<file path="src/rtl/psum_accumulator_pkg.sv">
// Shared types and saturation-bound helpers for the partial-sum accumulator.
package psum_accumulator_pkg;

   typedef enum logic {
      IDLE  = 1'b0,
      ACCUM = 1'b1
   } state_e;

   // Largest / smallest value representable in a w-bit signed word.
   function automatic longint sat_max(input int unsigned w);
      return (longint'(1) <<< (w - 1)) - longint'(1);
   endfunction

   function automatic longint sat_min(input int unsigned w);
      return -(longint'(1) <<< (w - 1));
   endfunction

endpackage

</file>
<file path="src/rtl/psum_fifo.sv">
// First-word-fall-through buffer for requantized group results.
module psum_fifo #(
   parameter int unsigned WIDTH = 16,
   parameter int unsigned DEPTH = 4
) (
   input  logic                     clk,
   input  logic                     arst_in,
   input  logic                     push_i,
   input  logic [WIDTH-1:0]         push_data_i,
   input  logic                     pop_i,
   output logic                     valid_o,
   output logic [WIDTH-1:0]         data_o,
   output logic [$clog2(DEPTH):0]   count_o
);

   localparam int unsigned AW = $clog2(DEPTH);
   localparam int unsigned CW = AW + 1;

   logic [WIDTH-1:0] mem_q [DEPTH];
   logic [AW-1:0]    wr_q, wr_d, rd_q, rd_d;
   logic [CW-1:0]    count_q, count_d;
   logic             full_c, pop_en_c, push_en_c;

   assign valid_o   = (count_q != '0);
   assign full_c    = (count_q == CW'(DEPTH));
   assign pop_en_c  = pop_i && valid_o;
   // A push into a full buffer is only allowed when the head leaves the same cycle.
   assign push_en_c = push_i && (!full_c || pop_en_c);
   assign data_o    = valid_o ? mem_q[rd_q] : '0;
   assign count_o   = count_q;

   always_comb begin
      wr_d    = wr_q;
      rd_d    = rd_q;
      count_d = count_q;
      if (push_en_c) wr_d = wr_q + AW'(1);
      if (pop_en_c)  rd_d = rd_q + AW'(1);
      case ({push_en_c, pop_en_c})
         2'b10:   count_d = count_q + CW'(1);
         2'b01:   count_d = count_q - CW'(1);
         default: count_d = count_q;
      endcase
   end

   always_ff @(posedge clk or posedge arst_in) begin
      if (arst_in) begin
         wr_q    <= '0;
         rd_q    <= '0;
         count_q <= '0;
      end else begin
         wr_q    <= wr_d;
         rd_q    <= rd_d;
         count_q <= count_d;
      end
   end

   always_ff @(posedge clk) begin
      if (push_en_c) mem_q[wr_q] <= push_data_i;
   end

endmodule

</file>
<file path="src/rtl/psum_accumulator.sv">
// Groups signed MAC partial sums, requantizes each group result and buffers it.
// Optional clamp on output narrowing: define PSUM_SATURATION_EN.
module psum_accumulator
   import psum_accumulator_pkg::*;
#(
   parameter int unsigned IN_WIDTH   = 34,
   parameter int unsigned ACC_WIDTH  = 42,
   parameter int unsigned OUT_WIDTH  = 16,
   parameter int unsigned OUT_SHIFT  = 0,
   parameter int unsigned FIFO_DEPTH = 4,
   parameter int unsigned CNT_WIDTH  = 8
) (
   input  logic                  clk,
   input  logic                  arst_in,
   input  logic [CNT_WIDTH-1:0]  cfg_len,
   input  logic                  in_valid,
   input  logic [IN_WIDTH-1:0]   in_data,
   output logic                  in_ready,
   output logic                  out_valid,
   output logic [OUT_WIDTH-1:0]  out_data,
   input  logic                  out_ready,
   output logic                  busy
);

   localparam int unsigned CW = $clog2(FIFO_DEPTH) + 1;

   state_e                       state_q, state_d;
   logic signed [ACC_WIDTH-1:0]  acc_q, acc_d;
   logic signed [ACC_WIDTH-1:0]  in_ext_c, sum_c, shifted_c;
   logic [CNT_WIDTH-1:0]         cnt_q, cnt_d, len_q, len_d, len_eff_c;
   logic                         pend_q, pend_d;
   logic [OUT_WIDTH-1:0]         pdata_q, pdata_d, narrow_c;
   logic [CW-1:0]                fifo_count;
   logic                         accept_c, finish_c;

   assign in_ext_c  = ACC_WIDTH'($signed(in_data));
   assign len_eff_c = (cfg_len == '0) ? CNT_WIDTH'(1) : cfg_len;
   assign sum_c     = (state_q == ACCUM) ? acc_q + in_ext_c : in_ext_c;
   assign shifted_c = sum_c >>> OUT_SHIFT;

   // Credit check uses only registered occupancy so a same-cycle pop cannot raise it.
   assign in_ready  = (fifo_count + CW'(pend_q)) < CW'(FIFO_DEPTH);
   assign accept_c  = in_valid && in_ready;
   assign finish_c  = accept_c && ((state_q == IDLE) ? (len_eff_c == CNT_WIDTH'(1))
                                                     : (cnt_q == len_q - CNT_WIDTH'(1)));
   assign busy      = (state_q == ACCUM) || pend_q;

`ifdef PSUM_SATURATION_EN
   localparam logic signed [ACC_WIDTH-1:0] SAT_HI = ACC_WIDTH'(sat_max(OUT_WIDTH));
   localparam logic signed [ACC_WIDTH-1:0] SAT_LO = ACC_WIDTH'(sat_min(OUT_WIDTH));

   always_comb begin
      narrow_c = OUT_WIDTH'(shifted_c);
      if (shifted_c > SAT_HI)      narrow_c = OUT_WIDTH'(SAT_HI);
      else if (shifted_c < SAT_LO) narrow_c = OUT_WIDTH'(SAT_LO);
   end
`else
   assign narrow_c = OUT_WIDTH'(shifted_c);
`endif

   always_ff @(posedge clk or posedge arst_in) begin
      if (arst_in) state_q <= IDLE;
      else         state_q <= state_d;
   end

   always_comb begin
      state_d = state_q;
      case (state_q)
         IDLE:    if (accept_c && !finish_c) state_d = ACCUM;
         ACCUM:   if (finish_c)              state_d = IDLE;
         default: state_d = IDLE;
      endcase
   end

   always_comb begin
      acc_d   = acc_q;
      cnt_d   = cnt_q;
      len_d   = len_q;
      pend_d  = finish_c;
      pdata_d = finish_c ? narrow_c : pdata_q;
      if (accept_c && !finish_c) begin
         if (state_q == IDLE) begin
            len_d = len_eff_c;
            acc_d = in_ext_c;
            cnt_d = CNT_WIDTH'(1);
         end else begin
            acc_d = sum_c;
            cnt_d = cnt_q + CNT_WIDTH'(1);
         end
      end
   end

   always_ff @(posedge clk or posedge arst_in) begin
      if (arst_in) begin
         acc_q   <= '0;
         cnt_q   <= '0;
         len_q   <= '0;
         pend_q  <= 1'b0;
         pdata_q <= '0;
      end else begin
         acc_q   <= acc_d;
         cnt_q   <= cnt_d;
         len_q   <= len_d;
         pend_q  <= pend_d;
         pdata_q <= pdata_d;
      end
   end

   psum_fifo #(
      .WIDTH (OUT_WIDTH),
      .DEPTH (FIFO_DEPTH)
   ) u_fifo (
      .clk         (clk),
      .arst_in     (arst_in),
      .push_i      (pend_q),
      .push_data_i (pdata_q),
      .pop_i       (out_ready),
      .valid_o     (out_valid),
      .data_o      (out_data),
      .count_o     (fifo_count)
   );

endmodule
</file>
<file path="config.mk">
export PLATFORM = asap7
export DESIGN_NAME = psum_accumulator
export DESIGN_NICKNAME = d
export VERILOG_FILES = /design/src/rtl/psum_accumulator_pkg.sv /design/src/rtl/psum_fifo.sv /design/src/rtl/psum_accumulator.sv
export SDC_FILE = /design/constraint.sdc
export NUM_CORES = 1
export LEC_CHECK = 0
export BUFFER_PORTS_ARGS = -buffer_cell BUFx4_ASAP7_75t_R
export CAP_MARGIN = 10
export CORE_MARGIN = 3
export CORE_UTILIZATION = 26
export CORNER = TC
export CTS_CLUSTER_SIZE = 28
export DETAILED_ROUTE_END_ITERATION = 16
export PLACE_DENSITY_LB_ADDON = 0.1
export SETUP_SLACK_MARGIN = 20.0
export SLEW_MARGIN = 20
export SYNTH_ARGS = -nofsm -noshare
export SYNTH_HDL_FRONTEND = slang
export SYNTH_SLANG_ARGS = --single-unit
</file>
<file path="constraint.sdc">
# times in ps, capacitances in fF
create_clock -name clk -period 450 [get_ports clk]
set_clock_uncertainty 5 [all_clocks]
set_input_delay 0 -clock clk [delete_from_list [all_inputs] [get_ports clk]]
set_output_delay 0 -clock clk [all_outputs]
set_load 1 [all_outputs]
</file>
==> flow_summary.json, run 1 <==
{
  "status": "finished, final reports clean",
  "gp_congestion": 0.538,
  "start_util_pct": 26.4,
  "path_clk_slew_ps": 15,
  "syn_to_final_growth_pct": 18.0,
  "crit_required_ps": 510,
  "ys_ff_latch": 121,
  "io_buffers": 46,
  "grt_pass1_wl_um": 4260,
  "setup.worst_path.class": "reg -> reg",
  "rows": 77,
  "drtIter0Drc": 136,
  "die_x_um": 27.1,
  "r2r_slack_ps": 31,
  "finalCritPeriodShare_pct": 93.0,
  "cts_tree": "done",
  "ys.flop_type": "DFFHQNx1",
  "ios": 65,
  "syn_avg_cell_area_um2": 0.131,
  "cp.arrival_ps": 479,
  "leakage_nw": 116,
  "cts_max_level": 4,
  "reg2reg_to": "pdata_q[10]",
  "synthesis.area_um2": 115,
  "finalCriticalPeriod_ps": 419,
  "grtUsageTotal_pct": 4.61,
  "synth_cell_types": 45,
  "yosysSeqAreaShare_pct": 34.9,
  "core_um2": 437,
  "nFillCells": 2101,
  "hold_viol": 0,
  "hold_path_class": "in -> reg",
  "postRouteWirelength_um": 2820,
  "min-delay-start": "in_valid",
  "rsz0062_at_grt": "yes",
  "final_common_cell": "NAND2x1",
  "cts_buffers": 17,
  "seq_power_share_pct": 31.6,
  "holdPathStages": 7,
  "vias": 8290,
  "setup_viol": 0,
  "switchingPower_mw": 0.643,
  "worst_pin_slew_ps": 231,
  "die_area_um2": 732,
  "p_int_mw": 1.08,
  "antenna_cells": 0,
  "grt_max_degree": 66,
  "drc": 0,
  "clock_power_share_pct": 21.4,
  "netlist_instances": 880,
  "cts_resized": 0,
  "ys_warn_count": 1,
  "timing.setup.tns_ps": 0,
  "drive_gt1_share_pct": 39.9,
  "end_kind": "flop",
  "timing.slew.headroom_pct": 27.7,
  "grt_pass1_vias": 7390,
  "maxCapViolations": 0,
  "mostFrequentLayoutCells": "NAND2x1, BUFx2, INVx1",
  "hold_path_end": "pdata_q[15]",
  "cts.sinks": 121,
  "ant_nets": 0,
  "grt.overflow.total": 0,
  "r2r_cells": 8,
  "avgRoutedWirePerCell_um": 2.32,
  "dieHeight_um": 27.1,
  "final_nets": 1095,
  "vias_per_cell": 6.82,
  "dp_hpwl_um": 1950,
  "timing.fmax_ghz": 2.39,
  "clk_latency_ps": 86,
  "cts_max_path_buffers": 2,
  "total_power_mw": 1.72,
  "async_flop_share_pct": 47.1,
  "drv_slew": 0,
  "swShare_pct": 37.3,
  "first_pass_iters": 3,
  "comb_power_share_pct": 47.0,
  "powerDensity_nw_per_um2": 12700,
  "cts_root_buffer": "BUFx4",
  "rr_startpoint": "len_q[1]",
  "critPathMaxFanout": 30,
  "worst_setup_path_start_kind": "flop",
  "peakVddDrop_v": 0.00266
}
==> per-layer routing <==
layer | GRT usage (%) | wire length [um] | vias up | part of all wire [%]
M7 | 0 | 0 | - | 0
M6 | 0 | 0 | 0 | 0
M5 | 1.09 | 61 | 0 | 2.2
M4 | 1.59 | 145 | 40 | 5.1
M3 | 8.75 | 1340 | 195 | 47
M2 | 11.0 | 1270 | 4732 | 45
M1 | - | - | 3323 | -
==> logic make-up after synthesis <==
kind of cell | count (synthesis) | share of synthesized area (%)
simple gates | 302 | 24.4
compound gates | 269 | 27.7
buf+inv | 147 | 7.34
flops | 121 | 34.9
xor+xnor | 37 | 5.20
fa+ha+maj | 3 | 0.405
other cells | 1 | 0.0379
==> metrics by stage <==
stage / util (%) / setup WS [ps] / cells / hold slack (ps) / cell area (um2)
after global routing: 31.2 / 16.4 / 1215 / 0.671 / 136
after detailed placement: 28.5 / 27.0 / 1101 / 30.5 / 125
final: 31.2 / 31.4 / 1215 / 2.73 / 136
after CTS: 31.1 / 20.3 / 1212 / 0.172 / 136
after global placement: 28.5 / 27.9 / 1101 / 30.5 / 125
after floorplan: - / 53.5 / 936 / 5.67 / 118
==> how the worst max path moves through the flow <==
stage,slack (ps),endpoint,startpoint,cells after the start
2_1_floorplan,53,pdata_q[10],acc_q[0],11
3_3_place_gp,28,acc_q[5],len_q[1],7
3_5_place_dp,27,acc_q[5],len_q[1],7
4_1_cts,20,acc_q[5],len_q[1],7
5_1_grt,16,pdata_q[10],len_q[1],8
6_report,31,pdata_q[10],len_q[1],8
==> layout make-up <==
cell class              instances  area (um2)  area share, %
clock buffers                  25        4.75           3.49
clock inverters                 7       0.627          0.461
inverters                      85        3.75           2.75
multi-input cells             612        66.6           48.9
flip-flops and latches        121        40.3           29.6
well taps                     154        4.49           3.30
tie cells                      57        2.49           1.83
repair buffers                154        13.1           9.61
==> what timing repair did <==
action                                 in CTS  in global routing
setup buffers                               0                  0
setup endpoints to repair                   1                  3
endpoints found under the hold margin      67                  2
hold buffers                               79                  2
pin swaps                                   1                  1
cloned                                      0                  1
==> synth_stat cells (5+ instances only) <==
cell         instances  area (um2)
AOI211x1             6        1.05
OR2x2               12        1.05
OA211x2             47        5.48
AO221x1              5       0.729
AND4x1               9       0.919
XNOR2x2             28        4.49
NOR3x1               5       0.802
OAI21x1             10        1.17
DFFHQNx1            64        18.7
AO21x1              34        2.97
AO32x1               5       0.583
OR5x1                6       0.700
OR4x1               12        1.22
AOI21x1             59        6.88
INVx1               84        3.67
XOR2x2               5       0.802
AND3x1              52        4.55
NAND2x1            102        8.92
OA21x2              68        6.94
BUFx3                9       0.787
NOR2x1              13        1.14
AO22x1              11        1.44
BUFx2               52        3.79
AND2x2              53        4.64
OR3x1               26        2.27
NAND3x1              6       0.962
DFFASRHQNx1         57        21.6
OA31x2               9        1.97
==> power groups by stage <==
stage	logic, mW	registers [mW]	clock network, mW
2_1_floorplan	0.725	0.518	0
3_3_place_gp	0.789	0.555	0
3_5_place_dp	0.789	0.554	0
4_1_cts	0.817	0.546	0.375
5_1_grt	0.857	0.553	0.388
6_report	0.810	0.545	0.370
==> registers in the layout, summed over array words and instances, names as in the netlist <==
register        count
acc_q              16
cnt_q               8
len_q               8
pdata_q            16
pend_q              1
state_q             1
u_fifo.count_o      3
u_fifo.mem_q       64
u_fifo.rd_q         2
u_fifo.wr_q         2
==> critical path: stages (launching register included) <==
cell and delay, ps:
DFFASRHQNx1 81, AND4x1 42, XNOR2x2 37, OR3x1 31, OR5x1 75, AO21x1 35
BUFx6f 30, NAND2x1 20, OA31x2 30
Power figures use the tool's default switching activity.
==> run 2: changes to the inputs <==
--- a/config.mk
+++ b/config.mk
@@ -5,6 +5,8 @@
 export SDC_FILE = /design/constraint.sdc
 export NUM_CORES = 1
 export LEC_CHECK = 0
+export ABC_AREA = 1
+export ABC_CLOCK_PERIOD_IN_PS = 450
 export BUFFER_PORTS_ARGS = -buffer_cell BUFx4_ASAP7_75t_R
 export CAP_MARGIN = 10
 export CORE_MARGIN = 3
==> run 2 against run 1 <==
  * Core utilization up 1.0 points
  * Sequential power down 12%
  * Routed wire length down 15%
  * Sequential share of layout area up 1.4 points
  * Synthesized area down 7.6%
  * Largest cell class unchanged
  * Flip-flop and latch count unchanged
  * Final area down 4.5%
  * Clock power up 5.7%
  * Non-clock buffer count up 2
  * Die area down 5.9%
==> flow_summary.json, run 2 <==
{
  "status": "finished, final reports clean",
  "core_um2": 404,
  "rows": 74,
  "critPathMaxFanout": 14,
  "whs_ps": 6.71,
  "final_common_cell": "AO21x1",
  "cts_tree": "done",
  "avgRoutedWirePerCell_um": 2.05,
  "cts.sinks": 121,
  "cp_cell_sequence": "NAND2x2 -> NOR2x2 -> XNOR2x1 -> NAND2x2 -> INVx2 -> NOR2x1 -> NAND2x1 -> OAI21x1 -> NAND2x2 -> OAI21x1 -> BUFx2",
  "postRouteWirelength_um": 2400,
  "leakage_nw": 99.3,
  "crit_family": "simple AND/OR/NAND/NOR gates",
  "ys.flop_type": "DFFHQNx1",
  "vias": 7189,
  "grt.overflow.total": 0,
  "path_buf_inv": 2,
  "drc": 0,
  "hold_viol": 0,
  "dp_hpwl_um": 1650,
  "rsz0062_at_grt": "no",
  "crit_required_ps": 511,
  "cp.arrival_ps": 435,
  "syn_to_final_growth_pct": 21.9,
  "dieHeight_um": 26.2,
  "peakVddDrop_v": 0.00362,
  "clk_latency_ps": 86,
  "reg_top3": "u_fifo.mem_q x64, acc_q x16, pdata_q x16",
  "final_nets": 1055,
  "cts_resized": 0,
  "synth.cells.most_frequent": "AO21x1, NOR2x1, NAND2x1",
  "die_x_um": 26.2,
  "setup.worst_path.class": "reg -> reg",
  "timing.fmax_ghz": 2.67,
  "async_flop_share_pct": 47.1,
  "finalCritPeriodShare_pct": 83.2,
  "cts_max_level": 4,
  "yosysTopAreaCellShare_pct": 20.3,
  "synth_cell_types": 33,
  "powerDensity_nw_per_um2": 14700,
  "mostFrequentLayoutCells": "AO21x1, NOR2x1, NAND2x1",
  "path_common_cell": "NAND2x2",
  "ios": 65,
  "worst_setup_path_start_kind": "flop",
  "hold_path_class": "in -> reg",
  "ys_warn_count": 1,
  "end_kind": "flop",
  "grt_pass1_vias": 6678,
  "maxCapViolations": 0,
  "setup_viol": 0,
  "grtUsageTotal_pct": 4.22,
  "cts_max_path_buffers": 2,
  "cpMaxStageDelayCell": "DFFASRHQNx1",
  "cts_buffers": 17,
  "cts_root_buffer": "BUFx4",
  "critPathMaxStageDelay_ps": 85,
  "ys_ff_latch": 121,
  "gp_congestion": 0.517,
  "path_clk_slew_ps": 17,
  "timing.slew.headroom_pct": 41.4,
  "cp_num_cells": 11,
  "io_buffers": 46,
  "syn_avg_cell_area_um2": 0.130,
  "yosysSeqAreaShare_pct": 37.8,
  "start_util_pct": 26.4,
  "netlist_instances": 817,
  "die_area_um2": 688,
  "synthesis.area_um2": 106,
  "worst_pin_slew_ps": 188,
  "drive_gt1_share_pct": 27.0,
  "largest_reg_flops": 64,
  "drv_slew": 0,
  "drtIter0Drc": 100,
  "synth.area.top_cells": "DFFASRHQNx1, DFFHQNx1, AO21x1",
  "largest-register": "u_fifo.mem_q",
  "timing.setup.tns_ps": 0,
  "r2r_cells": 11,
  "grt_pass1_wl_um": 3680,
  "vias_per_cell": 6.15,
  "yosysMostFrequentCell": "AO21x1",
  "synth_top_area_cell": "DFFASRHQNx1",
  "finalCriticalPeriod_ps": 374,
  "ant_nets": 0,
  "holdPathStages": 6,
  "first_pass_iters": 4,
  "grt_max_degree": 39,
  "antenna_cells": 0
}
[run 2: cell types whose count changed in the layout (fill, tap and decap cells not counted), moves of 11 or more]
cell     change
AND2x2      -37
AND3x1      -40
AO21x1     +111
AO22x1      -11
INVx1       -14
NOR2x1      +99
OA211x2     -47
OA21x2      -61
OAI21x1     +44
OR3x1       -23
XNOR2x2     -18
XOR2x2      +32
[run 2: layout make-up]
class / count / area [um2]
Fill cell: 2008 / 274
Clock inverter: 13 / 2.73
Sequential cell: 121 / 40.3
Timing Repair Buffer: 156 / 13.1
Clock buffer: 19 / 4.24
Multi-Input combinational cell: 583 / 59.5
Tap cell: 148 / 4.32
Inverter: 72 / 3.19
Tie cell: 57 / 2.49
[run 2: repair_timing]
item	4_1_cts	5_1_grt
endpoints found under the hold margin	87	0
setup buffers	0	0
hold buffers	92	0
[run 2: logic make-up (layout without fill, tap and decap cells)]
logic type,Yosys count,count (layout),synth area share [%]
simple gates,266,266,23.1
xor+xnor,49,49,7.41
flops,121,121,37.8
fa+ha+maj,1,1,0.192
other cells,1,57,0.0411
compound gates,267,267,25.2
buf+inv,112,260,6.24
[run 2: metrics by stage]
step | worst slack [ps] | cells | util (%) | total power [mW] | cell area, um2
global route | 53.6 | 1169 | 32.2 | 2.01 | 130
detailed placement | 71.2 | 1045 | 28.8 | 1.52 | 116
floorplan | 82.8 | 873 | - | 1.34 | 109
finish | 75.6 | 1169 | 32.2 | 1.91 | 130
CTS | 70.1 | 1169 | 32.2 | 1.95 | 130
global placement | 74.6 | 1045 | 28.8 | 1.52 | 116
[run 2: report_power, final]
part	internal (mW)	switching (mW)
Sequential	0.413	0.0678
Combinational	0.484	0.557
Clock	0.220	0.171
Total	1.12	0.796
[run 2: final timing paths]
kind | to | startpoint | slack (ps)
worst max-delay path | pdata_q[10] | len_q[1] | 76
min in group asynchronous | pdata_q[12] | arst_in | 17
worst max register to register | pdata_q[10] | len_q[1] | 76
worst min-delay path | len_q[4] | cfg_len[4] | 7
max in group asynchronous | acc_q[1] | arst_in | 341
worst min register to register | cnt_q[6] | cnt_q[6] | 61
[run 2: tightest hold or removal path, stage by stage]
cell and delay (ps):
BUFx2 15, BUFx2 17, BUFx4 24, BUFx2 19, AO21x1 19, BUFx2 17
[run 2: metal layers]
layer | share of wire, % | global-route usage [%] | wire (um)
M2 | 45 | 9.83 | 1080
M3 | 47 | 8.10 | 1130
M4 | 4.4 | 1.31 | 106
M5 | 3.3 | 1.27 | 80
M6 | 0 | 0 | 0
M7 | 0 | 0 | 0
==> run 3: changes to the inputs <==
--- a/config.mk
+++ b/config.mk
@@ -6,7 +6,7 @@
 export NUM_CORES = 1
 export LEC_CHECK = 0
 export ABC_AREA = 1
-export ABC_CLOCK_PERIOD_IN_PS = 450
+export ABC_CLOCK_PERIOD_IN_PS = 330
 export BUFFER_PORTS_ARGS = -buffer_cell BUFx4_ASAP7_75t_R
 export CAP_MARGIN = 10
 export CORE_MARGIN = 3
==> constraint.sdc (replaced) <==
# times in ps, capacitances in fF
create_clock -name clk -period 330 [get_ports clk]
set_clock_uncertainty 5 [all_clocks]
set_input_delay 0 -clock clk [delete_from_list [all_inputs] [get_ports clk]]
set_output_delay 0 -clock clk [all_outputs]
set_load 1 [all_outputs]
==> run 3 against run 2 <==
  * The flow now finishes with violations (negative setup slack)
  * Sequential share of layout area down 1.6 points
  * Total power grew 47%
  * Worst setup slack worse by 93 ps
  * Via count is 2.5% higher
  * Fmax grew 7.8%
  * Global-route usage up 0.13 points
  * Critical endpoint is now acc_q[7]
  * Largest cell class unchanged
==> flow_summary.json, run 3 (synthesis gave the netlist of run 2 again) <==
{
  "status": "finished, violations left",
  "violations": "negative setup slack",
  "worst_pin_slew_ps": 121,
  "placed_area_um2": 121,
  "worst_setup_path_start_kind": "flop",
  "final_cell_count_no_fill": 1218,
  "r2r_cells": 12,
  "place_inst": 1085,
  "total_power_mw": 2.81,
  "rsz0062_at_grt": "yes",
  "avgRoutedWirePerCell_um": 2.05,
  "dieHeight_um": 26.2,
  "grt_pass1_wl_um": 3820,
  "timing.fmax_ghz": 2.88,
  "die_area_um2": 688,
  "core_um2": 404,
  "drc": 0,
  "peakVddDrop_v": 0.00441,
  "pre_cts_slack_ps": -16.9,
  "r2r_slack_ps": -17,
  "first_pass_iters": 4,
  "cts_tree": "done",
  "powerDensity_nw_per_um2": 20500,
  "ant_nets": 0,
  "die_x_um": 26.2,
  "whs_ps": 4.92,
  "cts_buffers": 17,
  "mostFrequentLayoutCells": "AO21x1, NOR2x1, BUFx2",
  "critPathMaxFanout": 6,
  "cts.sinks": 121,
  "cp-endpoint": "acc_q[7]",
  "rows": 74,
  "largest_reg_flops": 64,
  "grtUsageTotal_pct": 4.35,
  "crit_required_ps": 391,
  "cp.arrival_ps": 408,
  "drv_slew": 0,
  "grt_max_degree": 34,
  "ios": 65,
  "drtIter0Drc": 68,
  "setup_viol": 42,
  "final_nets": 1104,
  "nFillCells": 1994,
  "finalCritPeriodShare_pct": 105,
  "cts_max_level": 4,
  "path_clk_slew_ps": 17,
  "reg2reg_to": "acc_q[7]",
  "dp_hpwl_um": 1770,
  "maxCapViolations": 0,
  "io_buffers": 46,
  "leakage_nw": 113,
  "fin_ws_ps": -17.2,
  "design_area_um2": 137,
  "postRouteWirelength_um": 2490,
  "cts_root_buffer": "BUFx4",
  "grt_pass1_vias": 7009,
  "antenna_cells": 0,
  "timing.slew.headroom_pct": 62.2,
  "setup.worst_path.class": "reg -> reg",
  "rr_startpoint": "len_q[1]",
  "finalCriticalPeriod_ps": 347,
  "syn_to_final_growth_pct": 28.8,
  "vias": 7368,
  "largest-register": "u_fifo.mem_q",
  "reg_top3": "u_fifo.mem_q x64, acc_q x16, pdata_q x16",
  "gp_congestion": 0.530,
  "hold_viol": 0,
  "start_util_pct": 26.4,
  "vias_per_cell": 6.05,
  "final_common_cell": "AO21x1",
  "grt.overflow.total": 0,
  "end_kind": "flop",
  "cp-startpoint": "len_q[1]",
  "hold_path_class": "in -> reg",
  "cts_max_path_buffers": 2,
  "drive_gt1_share_pct": 32.1,
  "clk_latency_ps": 86
}
[run 3: changes by cell type in the layout (fill, tap and decap cells not counted), moves of 4 or more]
cell and delta:
NAND2x2 +13, NAND2x1 -13, BUFx4 -13, BUFx6f +17, BUFx4f +13, BUFx10 +6, INVx1 -4, BUFx3 +28
[run 3: cell type report]
class                   instances  area [um2]  share of cell area (%)
clock inverters                10        1.90                    1.38
flip-flops and latches        121        40.3                    29.4
inverters                      72        3.27                    2.38
clock buffers                  22        4.86                    3.54
tie cells                      57        2.49                    1.82
well taps                     148        4.32                    3.15
repair buffers                205        19.5                    14.2
multi-input cells             583        60.6                    44.2
[run 3: worst min-delay path by stage]
stage                          end  slack [ps]  cells past startpoint  startpoint
after global placement    len_q[3]          28                      2  cfg_len[3]
after detailed placement  len_q[3]          29                      2  cfg_len[3]
after global routing      acc_q[6]           2                      7  in_data[6]
final                     acc_q[6]           5                      7  in_data[6]
after floorplan           len_q[2]           3                      1  cfg_len[2]
after CTS                 acc_q[6]         0.9                      7  in_data[6]
[run 3: power breakdown]
group          internal (mW)  leakage [nW]  switching (mW)
clock network          0.329          8.72           0.221
registers              0.563          22.8          0.0782
logic                  0.780          81.0           0.839
total                   1.67           113            1.14
[run 3: worst max-delay path: stages (launching register included)]
cell and delay [ps]:
DFFASRHQNx1 77, BUFx3 31, XOR2x2 33, NOR2x1 9, OA21x2 28, NAND2x1 14, NOR2x1 12, NAND2x1 12
OAI21x1 23, NOR2x2 25, BUFx6f 29, NAND2x2 11, NAND2x1 11
[run 3: per-stage QoR]
stage / utilization, % / setup TNS (ps)
after floorplan: - / -1056
after global routing: 34.0 / -1084
after detailed placement: 30.0 / -466
after CTS: 33.4 / -519
after global placement: 30.0 / -425
final: 34.0 / -471
[run 3: timing repair]
item / in CTS / in global routing
setup endpoints to repair: 58 / 88
setup buffers: 1 / 7
pin swaps: 3 / 21
gates cloned: 0 / 3
hold endpoints to repair: 83 / 0
hold buffers: 90 / 0
gates resized for setup: 10 / 48
[run 3: routing by layer]
metal  part of all wire [%]  vias up  GRT usage (%)  wire length, um
M1                        -     3066              -                -
M2                       45     4078           10.1             1130
M3                       48      167           8.40             1180
M4                      4.1       55           1.23              101
M5                      3.2        2           1.43               80
M6                        0        0              0                0
M7                        0        -              0                0
